$ cat src/rtl/instr_fetch.sv
// Instruction fetch sequencer: reads one word from program memory at pc on a
// control-unit request and hands it to the instruction register with a
// one-cycle ir_load strobe. It owns the program counter, including the
// post-fetch increment and the jump load.
// Optional feature: define FETCH_TIMEOUT_EN to abandon a memory request that
// receives no ack within TIMEOUT_CYC cycles. The abandoned fetch is reported
// with a one-cycle fetch_err pulse.
module instr_fetch #(
  parameter int ADDR_W      = 4,
  parameter int DATA_W      = 8,
  parameter int RESET_PC    = 0,
  parameter int TIMEOUT_CYC = 15
) (
  input  logic              clk,
  input  logic              clear_n,
  input  logic              fetch_req,
  input  logic              pc_load,
  input  logic [ADDR_W-1:0] pc_load_val,
  output logic [ADDR_W-1:0] mem_addr,
  output logic              mem_rd,
  input  logic              mem_ack,
  input  logic [DATA_W-1:0] mem_data,
  output logic [DATA_W-1:0] ir_data,
  output logic              ir_load,
  output logic              busy,
  output logic              fetch_done,
  output logic [ADDR_W-1:0] pc,
  output logic              fetch_err
);

  typedef enum logic [1:0] {
    IDLE = 2'd0,
    REQ  = 2'd1,
    LOAD = 2'd2
  } state_t;

  state_t state;

  // Reject configurations that cannot produce a working timeout.
  if (TIMEOUT_CYC < 1) begin : g_bad_timeout
    $error("instr_fetch: TIMEOUT_CYC must be at least 1");
  end

  // The memory address is the program counter itself. It is stable during
  // REQ because pc changes only in IDLE and LOAD.
  assign mem_addr = pc;

`ifdef FETCH_TIMEOUT_EN
  localparam int TW = $clog2(TIMEOUT_CYC + 1);
  logic [TW-1:0] tmo_cnt;
`else
  assign fetch_err = 1'b0;
`endif

  // Fetch FSM together with all of its registered outputs and the program counter.
  always_ff @(posedge clk or negedge clear_n) begin
    if (!clear_n) begin
      state      <= IDLE;
      pc         <= ADDR_W'(RESET_PC);
      ir_data    <= '0;
      mem_rd     <= 1'b0;
      ir_load    <= 1'b0;
      fetch_done <= 1'b0;
      busy       <= 1'b0;
`ifdef FETCH_TIMEOUT_EN
      tmo_cnt    <= '0;
      fetch_err  <= 1'b0;
`endif
    end else begin
      // Strobes are high for a single cycle only.
      ir_load    <= 1'b0;
      fetch_done <= 1'b0;
`ifdef FETCH_TIMEOUT_EN
      fetch_err  <= 1'b0;
`endif
      case (state)
        IDLE: begin
          // Apply the jump first, so a fetch requested in the same cycle
          // reads from the new pc.
          if (pc_load) pc <= pc_load_val;
          if (fetch_req) begin
            state  <= REQ;
            mem_rd <= 1'b1;
            busy   <= 1'b1;
`ifdef FETCH_TIMEOUT_EN
            tmo_cnt <= '0;
`endif
          end
        end
        REQ: begin
          // An ack takes priority over a timeout that expires on the same edge.
          if (mem_ack) begin
            ir_data    <= mem_data;
            mem_rd     <= 1'b0;
            ir_load    <= 1'b1;
            fetch_done <= 1'b1;
            state      <= LOAD;
          end
`ifdef FETCH_TIMEOUT_EN
          else if (tmo_cnt == TW'(TIMEOUT_CYC - 1)) begin
            mem_rd    <= 1'b0;
            busy      <= 1'b0;
            fetch_err <= 1'b1;
            state     <= IDLE;
          end else begin
            tmo_cnt <= tmo_cnt + TW'(1);
          end
`endif
        end
        LOAD: begin
          pc    <= pc + ADDR_W'(1);
          busy  <= 1'b0;
          state <= IDLE;
        end
        default: begin
          state  <= IDLE;
          mem_rd <= 1'b0;
          busy   <= 1'b0;
        end
      endcase
    end
  end

endmodule

$ cat config.mk
export PLATFORM = asap7
export DESIGN_NAME = instr_fetch
export DESIGN_NICKNAME = d
export VERILOG_FILES = /design/src/rtl/instr_fetch.sv
export SDC_FILE = /design/constraint.sdc
export NUM_CORES = 1
export LEC_CHECK = 0
export BUFFER_PORTS_ARGS = -buffer_cell BUFx2_ASAP7_75t_R
export CELL_PAD_IN_SITES_DETAIL_PLACEMENT = 2
export CELL_PAD_IN_SITES_GLOBAL_PLACEMENT = 2
export CORE_MARGIN = 1.5
export CORE_UTILIZATION = 30
export CORNER = WC
export CTS_CLUSTER_DIAMETER = 10
export CTS_CLUSTER_SIZE = 14
export DETAILED_ROUTE_END_ITERATION = 7
export HOLD_SLACK_MARGIN = 15.0
export PLACE_DENSITY_LB_ADDON = 0.2
export SLEW_MARGIN = 20
export SYNTH_ARGS = -nofsm -noshare
export SYNTH_HDL_FRONTEND = slang
export SYNTH_SLANG_ARGS = --single-unit
$ cat constraint.sdc
# times in ps, capacitances in fF
create_clock -name clk -period 390 [get_ports clk]
set_input_delay 19.5 -clock clk [delete_from_list [all_inputs] [get_ports clk]]
set_output_delay 19.5 -clock clk [all_outputs]
set_load 1 [all_outputs]
==> results of run 1 <==
==> registers in the layout, indices dropped and copies added, names as in the netlist <==
| signal | cells |
|---|---|
| busy | 1 |
| state | 2 |
| fetch_done | 1 |
| mem_addr | 4 |
| ir_data | 8 |
| mem_rd | 1 |
==> cells by family after synthesis <==
| kind of cell | synth area share [%] |
|---|---|
| buffers and inverters | 16.5 |
| AOI/OAI and AO/OA | 19.3 |
| and+or+nand+nor | 13.6 |
| DFF | 49.9 |
| other | 0.678 |
==> Yosys cell counts (2+ instances only) <==
cell and n:
OA21x2 6, DFFASRHQNx1 17, OAI21x1 4, NOR2x1 10
AO22x1 2, BUFx2 8, AO32x1 3, AO21x1 8
AND2x2 2, AND3x1 5, BUFx12f 2, INVx1 18
==> repair_timing <==
action,CTS,global route
gates resized for setup,0,0
endpoints found under the hold margin,30,0
hold buffers,22,0
==> path summary, 6_finish.rpt <==
path / from / to / cells past startpoint
max in group asynchronous: clear_n / mem_addr[3] / 4
worst max register to register: state[0] / ir_data[1] / 4
min in group asynchronous: clear_n / ir_data[6] / 4
worst min-delay path: mem_ack / state[0] / 4
worst min register to register: busy / busy / 2
worst max-delay path: state[0] / ir_data[1] / 4
==> worst max-delay path, cell delays in order (launching register included) <==
cell	delay [ps]
DFFASRHQNx1	117
INVx4	18
AND3x1	35
BUFx2	67
AO21x1	45
==> layer usage <==
metal | global-route usage, % | part of all wire [%] | vias up
M1 | - | - | 405
M3 | 8.54 | 46 | 51
M5 | 2.13 | 5.2 | 0
M4 | 2.51 | 9.4 | 19
M2 | 8.69 | 38 | 554
M6 | 0 | 0 | 0
M7 | 0 | 0 | -
==> per-stage QoR <==
step	utilization [%]	instance area, µm²
6_report	45.4	18.4
5_1_grt	45.4	18.4
4_1_cts	45.4	18.4
3_5_place_dp	40.7	16.5
3_3_place_gp	40.7	16.5
2_1_floorplan	-	13.6
==> power by group through the flow <==
stage	Clock (mW)	Sequential [mW]	Combinational [mW]
2_1_floorplan	0	0.0775	0.0627
3_3_place_gp	0	0.0790	0.0824
3_5_place_dp	0	0.0795	0.0840
4_1_cts	0.0213	0.0783	0.0872
5_1_grt	0.0226	0.0795	0.0915
6_report	0.0204	0.0779	0.0851
==> cell type report <==
| class | instances | area, µm² | share of cell area (%) |
|---|---|---|---|
| Tap cell | 46 | 1.34 | 7.28 |
| Clock buffer | 4 | 0.292 | 1.58 |
| Sequential cell | 17 | 6.44 | 35.0 |
| Multi-Input combinational cell | 43 | 4.24 | 23.0 |
| Tie cell | 18 | 0.787 | 4.27 |
| Timing Repair Buffer | 61 | 4.45 | 24.1 |
| Inverter | 19 | 0.875 | 4.75 |
==> results.tsv, run 1 <==
stage	metric	value	unit
timing	tightest_slew	120	ps
die	num_rows	23	
critical_path	cp_max_fo	16	
timing	fin_ws	79.7	ps
route	antenna_left	0	
clocking	cts_buffers	3	
placement	dp.cells	182	
timing	min_period	310	ps
clocking	clk_pin_slew	46	ps
yosys	yosysWarnings	1	
power_and_ir_drop	peakVddDrop	2.26	mV
yosys	ys_seq_elements	17	
placement	hpwl	236	µm
timing	slew_headroom	62.6	%
die	die_x	9.56	µm
die	dieArea	91.4	µm²
final_layout	final_common_cell	BUFx2	
clocking	clockRootBuffer	BUFx2	
yosys	yosysSeqAreaShare	49.9	%
die	start_util	31.8	%
clocking	clk_latency	65	ps
clocking	cts_max_level	1	
final_layout	area_delta_synth_final	42.8	%
power_and_ir_drop	power_density	9950	nW/µm²
yosys	synth.avg_cell_area	0.140	µm²
yosys	synthTopCellsByArea	DFFASRHQNx1 (50%), NOR2x1 (6.8%), INVx1 (6.1%)	
clocking	clkSinkCount	17	
grt	grt_max_degree	18	
route	wl_per_cell	1.48	µm
power_and_ir_drop	p_seq_share	42.5	%
status	status	finished clean	
critical_path	crit_path_end_kind	flip-flop	
power_and_ir_drop	power_frac_clock	11.1	%
clocking	cts_setup_buffers	0	
yosys	async_flop_share	100	%
grt	grt_pass1_wl	516	µm
power_and_ir_drop	intPower	0.118	mW
final_layout	final_cell_mix	BUFx2 (65), INVx1 (18), DFFASRHQNx1 (17), TIEHIx1 (17), NOR2x1 (10)	
timing	drv_slew	0	
job	drv_cap	0	
power_and_ir_drop	p_switching	0.0652	mW
critical_path	startpoint_type	flip-flop	
power_and_ir_drop	swShare	35.5	%
placement	pre_cts_ws	80.8	ps
timing	hold_viol	0	
grt	grt_pass1_vias	1124	
final_layout	finalNetCount	180	
route	via_count	1029	
timing	rsz0062_at_grt	no	
route	routed_wl	307	µm
power_and_ir_drop	leakage	161	nW
timing	fin_skew	5.41	ps
timing	period_share	79.6	%
timing	fmax	3220	MHz
final_layout	n_antenna_cell	0	
grt	track_usage	4.45	%
critical_path	cp.required	429	ps
power_and_ir_drop	finalPower	0.183	mW
die	pin_count	38	
route	detail_route.vias_per_cell	4.95	
yosys	ys.flop_type	DFFASRHQNx1	
power_and_ir_drop	combPwrFrac	46.4	%
critical_path	cp_data_arrival_time	349	ps
critical_path	criticalPathCategory	flip-flop to flip-flop	
route	drt-m2-wl	118	µm
critical_path	r2r_setup_slack	80	ps
timing	setup_viol	0	
hold_path	hp-class	primary input to flip-flop	
timing	hold_ws	20.2	ps
placement	gp_congestion	0.476	
yosys	synth_top_area_share	49.9	%
route	drtIter0Drc	17	
route	drc	0	
yosys	synth.largest_area_cell	DFFASRHQNx1	
die	core_area	40.6	µm²
die	die_h	9.56	µm
final_layout	fill_cells	308	
placement	port_buffers	36	
timing	final.setup.tns	0	ps
route	wl_m3	141	µm
yosys	synthCells	92	
clocking	cts_tree	built	
clocking	clk_path_buf_depth	2	
route	routed-wl-m4	29	µm
yosys	ys_types	19	
final_layout	drive_gt1_share	46.3	%
route	drtPass1Iterations	3	
final_layout	stdcell_count	208	
yosys	syn_area	12.9	µm²
grt	overflow	0	
(Power assumes the default switching activity.)
==> run 2: changes to the inputs <==
Clock period 390 ps to 305 ps, I/O delays scaled along.
==> run 2 against run 1 <==
- cell area grew 2.6%
- via count increased by 2.3%
- register-to-register slack worse by 70 ps
- combinational power up 36%
- critical endpoint is now mem_addr[1]
- largest power group unchanged
==> results.tsv, run 2 (same netlist as run 1, synthesis figures left out) <==
stage	metric	value	unit	change
hold_path	hp-class	primary input to flip-flop		
final_layout	drive_gt1_share	47.3	%	+0.98 points
placement	placed_area	16.7	µm²	+1.1%
die	dieArea	91.4	µm²	unchanged
grt	overflow	0		unchanged
critical_path	cp_data_arrival_time	335	ps	-14 ps
power_and_ir_drop	finalPower	0.250	mW	+36%
timing	final.setup.tns	0	ps	unchanged
clocking	cts_tree	built		
die	start_util	31.8	%	unchanged
grt	grt_pass1_vias	1163		+3.5%
hold_path	hold_depth	4		unchanged
final_layout	final_common_cell	BUFx2		
critical_path	r2r-start	state[1]		
route	detail_route.vias_per_cell	4.99		+0.88%
grt	grt_max_degree	18		unchanged
timing	min_period	295	ps	-15.2 ps
placement	gp_congestion	0.471		-0.95%
status	status	finished clean		
route	wl_m3	156	µm	+11%
placement	hpwl	240	µm	+1.9%
die	die_h	9.56	µm	unchanged
timing	slew_headroom	63.6	%	+1.0 points
clocking	clk_latency	66	ps	about the same
timing	hold_viol	0		unchanged
final_layout	finalNetCount	183		+1.7%
timing	fin_skew	6.11	ps	+0.696 ps
route	drtIter0Drc	10		-7
clocking	cts_buffers	3		unchanged
critical_path	r2r-end	mem_addr[1]		
power_and_ir_drop	peakVddDrop	3.55	mV	+57%
critical_path	startpoint_type	flip-flop		
route	drtPass1Iterations	2		-1
final_layout	regMostFlops	ir_data		
route	routed-wl-m4	20	µm	-31%
route	antenna_left	0		unchanged
final_layout	largest_reg_flops	8		unchanged
final_layout	area_delta_synth_final	46.6	%	
route	wl_per_cell	1.47	µm	-0.46%
clocking	clockRootBuffer	BUFx2		
critical_path	cp_max_fo	8		-8
die	core_area	40.6	µm²	unchanged
grt	track_usage	4.31	%	-0.14 points
final_layout	final_util	46.6	%	+1.2 points
clocking	cts_resized	0		unchanged
final_layout	stdcell_count	211		+1.4%
placement	dp.cells	183		+0.55%
hold_path	hp-start	mem_ack		
power_and_ir_drop	power_density	13200	nW/µm²	+33%
job	drv_cap	0		unchanged
critical_path	startpoint	state[1]		
route	via_count	1053		+2.3%
final_layout	final_cell_mix	BUFx2 (63), INVx1 (18), DFFASRHQNx1 (17), TIEHIx1 (17), NOR2x1 (10)		
timing	setup_viol	0		unchanged
clocking	clkSinkCount	17		unchanged
grt	grt_pass1_wl	498	µm	-3.5%
clocking	clk_path_buf_depth	2		unchanged
timing	period_share	96.8	%	+17 points
route	drt-m2-wl	112	µm	-5.1%
critical_path	cp.required	345	ps	-84 ps
die	num_rows	23		unchanged
clocking	cts_max_level	1		unchanged
critical_path	criticalPathCategory	flip-flop to flip-flop		
final_layout	n_antenna_cell	0		unchanged
timing	drv_slew	0		unchanged
critical_path	crit_path_end_kind	flip-flop		
route	routed_wl	310	µm	+0.98%
die	pin_count	38		unchanged
clocking	clk_pin_slew	51	ps	+5 ps
final_layout	fill_cells	303		-1.6%
critical_path	r2r_setup_slack	10	ps	-70 ps
timing	tightest_slew	116	ps	-3.33 ps
die	die_x	9.56	µm	unchanged
power_and_ir_drop	leakage	173	nW	+7.4%
route	drc	0		unchanged
hold_path	min_to	mem_rd		
placement	port_buffers	36		unchanged
final_layout	final_area	18.9	µm²	+2.6%
timing	fmax	3390	MHz	+5.1%
timing	rsz0062_at_grt	no		
critical_path	ff2ff_path_depth	4		unchanged
-- run 2: cell types whose count changed in the layout (fill, tap and decap cells not counted) --
cell | previous run | this run
BUFx6f | 0 | 1
INVx4 | 1 | 0
BUFx3 | 0 | 3
BUFx10 | 0 | 1
INVx5 | 0 | 1
BUFx2 | 65 | 63
-- run 2: per-layer routing --
layer / track usage, % / share of wire (%) / vias to the layer above
M1: - / - / 411
M2: 7.52 / 36 / 567
M3: 9.38 / 50 / 51
M4: 1.82 / 6.5 / 24
M5: 2.22 / 7.1 / 0
M6: 0 / 0 / 0
M7: 0 / 0 / -
-- run 2: final cells by class --
class | instances | area [µm²] | share of cell area [%]
Clock buffer | 4 | 0.423 | 2.24
Inverter | 19 | 0.889 | 4.70
Multi-Input combinational cell | 43 | 4.24 | 22.4
Sequential cell | 17 | 6.44 | 34.1
Tap cell | 46 | 1.34 | 7.09
Tie cell | 18 | 0.787 | 4.16
Timing Repair Buffer | 64 | 4.78 | 25.3
-- run 2: what timing repair did --
item,in CTS,in global routing
setup buffers,1,1
hold buffers,22,0
cloned,0,0
hold endpoints to repair,31,0
endpoints found under the setup margin,1,3
-- run 2: report_power, final --
part	total (mW)	internal, mW	switching [mW]
combinational	0.116	0.0626	0.0533
clock	0.0354	0.0187	0.0167
sequential	0.0982	0.0819	0.0162
-- run 2: how the worst max path moves through the flow --
stage	end	slack [ps]	cells past startpoint
2_1_floorplan	ir_data[7]	-2	7
3_3_place_gp	mem_addr[1]	18	4
3_5_place_dp	mem_addr[1]	8	4
4_1_cts	mem_addr[0]	5	2
5_1_grt	mem_addr[1]	3	4
6_report	mem_addr[1]	10	4
-- run 2: stage by stage --
stage	hold WS [ps]	worst slack, ps
finish	17.7	9.91
global route	17.7	2.84
CTS	16.2	4.67
detailed placement	39.1	7.60
global placement	38.7	17.8
floorplan	-13.0	-2.45
-- run 2: worst max-delay path: stages (launching register included) --
cell and delay (ps):
DFFASRHQNx1 111, BUFx3 51, NOR2x1 29, AO32x1 42, AO22x1 36
==> run 3: changes to the inputs <==
Settings changed: ABC_AREA set to 1, CORE_UTILIZATION 30 to 31, SETUP_SLACK_MARGIN set to 5.0.
==> run 3 against run 2 <==
- critical path type unchanged
- first-iteration DRC count rose by 120%
- clock skew fell by 0.37 ps
- largest cell class unchanged
- combinational power rose by 17%
- global-route usage rose by 0.52 points
==> results.tsv, run 3 <==
stage	metric	value	unit	change
status	status	finished clean		
yosys	synthCells	95		+3.3%
power_and_ir_drop	swShare	38.1	%	+3.5 points
critical_path	crit_cells	4		unchanged
power_and_ir_drop	intPower	0.163	mW	about the same
critical_path	r2r-end	ir_data[7]		
yosys	post-synth-top-count-cell	INVx1		
grt	grt_pass1_vias	1164		+0.086%
die	dieArea	91.3	µm²	about the same
placement	gp_congestion	0.472		+0.13%
yosys	yosysWarnings	1		unchanged
grt	track_usage	4.83	%	+0.52 points
final_layout	area_delta_synth_final	48.0	%	
critical_path	criticalPathCategory	flip-flop to flip-flop		
critical_path	r2r-start	state[1]		
yosys	synth.largest_area_cell	DFFASRHQNx1		
timing	fmax	3430	MHz	+1.3%
placement	pre_cts_ws	16.1	ps	+8.49 ps
critical_path	startpoint	state[1]		
final_layout	largest_reg_flops	8		unchanged
critical_path	cp_max_fo	9		+1
clocking	clk_pin_slew	47	ps	-4 ps
critical_path	critPathTopFamily	flip-flops		
timing	min_period	291	ps	-3.87 ps
critical_path	cp_data_arrival_time	330	ps	-5 ps
yosys	async_flop_share	100	%	unchanged
yosys	ys_types	21		+2
die	num_rows	23		unchanged
route	via_count	1090		+3.5%
power_and_ir_drop	combPwrFrac	51.5	%	+5.0 points
timing	fin_skew	5.74	ps	-0.366 ps
timing	setup_viol	0		unchanged
yosys	ys.flop_type	DFFASRHQNx1		
yosys	synthTopCellsByArea	DFFASRHQNx1 (48%), AO21x1 (8.5%), NOR2x1 (7.9%)		
clocking	cts_tree	built		
die	core_area	40.6	µm²	unchanged
timing	final.setup.tns	0	ps	unchanged
final_layout	final_common_cell	BUFx2		
route	routed-wl-m4	16	µm	-20%
yosys	ys_seq_elements	17		unchanged
power_and_ir_drop	p_switching	0.100	mW	+16%
timing	slew_headroom	64.7	%	+1.1 points
route	drt-m2-wl	139	µm	+24%
route	drtPass1Iterations	3		+1
placement	port_buffers	36		unchanged
critical_path	startpoint_type	flip-flop		
clocking	cts_max_level	1		unchanged
yosys	yosysSeqAreaShare	48.4	%	-1.6 points
yosys	synth_compound_area_share	18.1	%	-1.3 points
yosys	synth_fa_ha_area_share	0	%	unchanged
critical_path	endpoint	ir_data[7]		
power_and_ir_drop	power_density	13400	nW/µm²	+1.3%
route	wl_per_cell	1.59	µm	+8.2%
yosys	synthXorXnorAreaFrac	0	%	unchanged
yosys	synth_top_area_share	48.4	%	-1.6 points
die	die_x	9.56	µm	about the same
yosys	synth.avg_cell_area	0.140	µm²	about the same
route	wl_m3	175	µm	+12%
die	die_h	9.56	µm	about the same
yosys	synth_comb_area_leader	compound AO/OA/AOI/OAI gates		
timing	tightest_slew	113	ps	-3.46 ps
timing	fin_ws	13.8	ps	+3.87 ps
final_layout	finalNetCount	194		+6.0%
critical_path	ff2ff_path_depth	4		unchanged
die	start_util	32.8	%	+1.0 points
route	drtIter0Drc	22		+12
final_layout	drive_gt1_share	47.7	%	+0.45 points
critical_path	cp.required	344	ps	about the same
clocking	clockRootBuffer	BUFx2		
final_layout	regMostFlops	ir_data		
route	drc	0		unchanged
power_and_ir_drop	peakVddDrop	3.69	mV	+3.7%
yosys	syn_area	13.3	µm²	+3.3%
hold_path	hp-class	primary input to flip-flop		
critical_path	worstPathCellList	BUFx3 > AND3x4 > NOR2x1 > AO21x1		
critical_path	crit_buf_inv	1		unchanged
placement	hpwl	242	µm	+0.79%
timing	hold_viol	0		unchanged
yosys	synth_common_cells	INVx1 (19), DFFASRHQNx1 (17), AO21x1 (13)		
clocking	clk_path_buf_depth	2		unchanged
timing	rsz0062_at_grt	no		
route	antenna_left	0		unchanged
final_layout	final_cell_mix	BUFx2 (71), INVx1 (18), DFFASRHQNx1 (17), TIEHIx1 (17), AO21x1 (13)		
critical_path	cp_slowest_cell	DFFASRHQNx1		
job	drv_cap	0		unchanged
route	routed_wl	353	µm	+14%
critical_path	r2r_setup_slack	14	ps	+4 ps
power_and_ir_drop	power_frac_clock	9.9	%	-4.3 points
grt	overflow	0		unchanged
clocking	cts_buffers	3		unchanged
timing	period_share	95.5	%	-1.3 points
yosys	synth-simple-area-share	16.3	%	+2.7 points
grt	grt_max_degree	18		unchanged
critical_path	critPathMaxStageDelay	109	ps	-2 ps
clocking	clkSinkCount	17		unchanged
clocking	clk_latency	65	ps	about the same
route	detail_route.vias_per_cell	4.91		-1.6%
final_layout	n_antenna_cell	0		unchanged
die	pin_count	38		unchanged
critical_path	crit_path_end_kind	flip-flop		
power_and_ir_drop	leakage	180	nW	+3.9%
grt	grt_pass1_wl	550	µm	+10%
power_and_ir_drop	p_seq_share	38.5	%	-0.8 points
timing	drv_slew	0		unchanged
## run 3: final cells by class
| cell class | count | area, µm² |
|---|---|---|
| fill | 305 | 20.8 |
| sequential | 17 | 6.44 |
| timing repair buffer | 69 | 5.12 |
| multi-input combinational | 47 | 4.74 |
| tap | 46 | 1.34 |
| inverter | 21 | 1.01 |
| tie | 18 | 0.787 |
| clock buffer | 4 | 0.292 |
## run 3: worst min-delay path by stage
stage                   start           to  cells after the start  slack [ps]
6_report              mem_ack   fetch_done                      3          20
3_3_place_gp          clear_n   ir_data[6]                      1          39
3_5_place_dp          clear_n   ir_data[6]                      1          40
4_1_cts        pc_load_val[1]  mem_addr[1]                      5          19
2_1_floorplan         clear_n         busy                      0         -13
5_1_grt               mem_ack   fetch_done                      3          18
## run 3: logic make-up (layout without fill, tap and decap cells)
group | after synthesis | after routing
simple gates | 22 | 23
buf+inv | 30 | 94
flops | 17 | 17
compound gates | 24 | 24
other cells | 2 | 18
## run 3: metrics by stage
stage / cells / utilization [%] / total power, mW / hold slack, ps / instance area, µm²
floorplan: 111 / - / 0.197 / -13.0 / 14.1
global placement: 187 / 42.2 / 0.228 / 39.3 / 17.1
detailed placement: 187 / 42.2 / 0.231 / 39.7 / 17.1
CTS: 221 / 48.3 / 0.264 / 18.7 / 19.6
global route: 222 / 48.6 / 0.277 / 18.2 / 19.7
finish: 222 / 48.6 / 0.264 / 19.6 / 19.7
## run 3: power groups by stage
stage	Combinational [mW]	Sequential, mW	Clock [mW]
after floorplan	0.0952	0.101	0
after global placement	0.127	0.102	0
after detailed placement	0.129	0.102	0
after CTS	0.136	0.101	0.0267
after global routing	0.145	0.103	0.0281
final	0.136	0.102	0.0262
## run 3: timing repair
item / in CTS / in global routing
hold buffers: 30 / 0
setup buffers: 0 / 0
resized for setup: 0 / 2
endpoints found under the setup margin: 0 / 10
endpoints found under the hold margin: 34 / 0
## run 3: layer usage
layer | up-vias | GRT usage, % | share of wire (%)
M4 | 23 | 1.37 | 4.5
M1 | 428 | - | -
M2 | 583 | 10.1 | 39
M7 | - | 0 | 0
M5 | 0 | 2.08 | 5.9
M3 | 56 | 9.95 | 50
M6 | 0 | 0 | 0
## run 3: tightest hold or removal path: stages
cell and delay, ps:
BUFx2 23, BUFx2 32, AND3x2 39
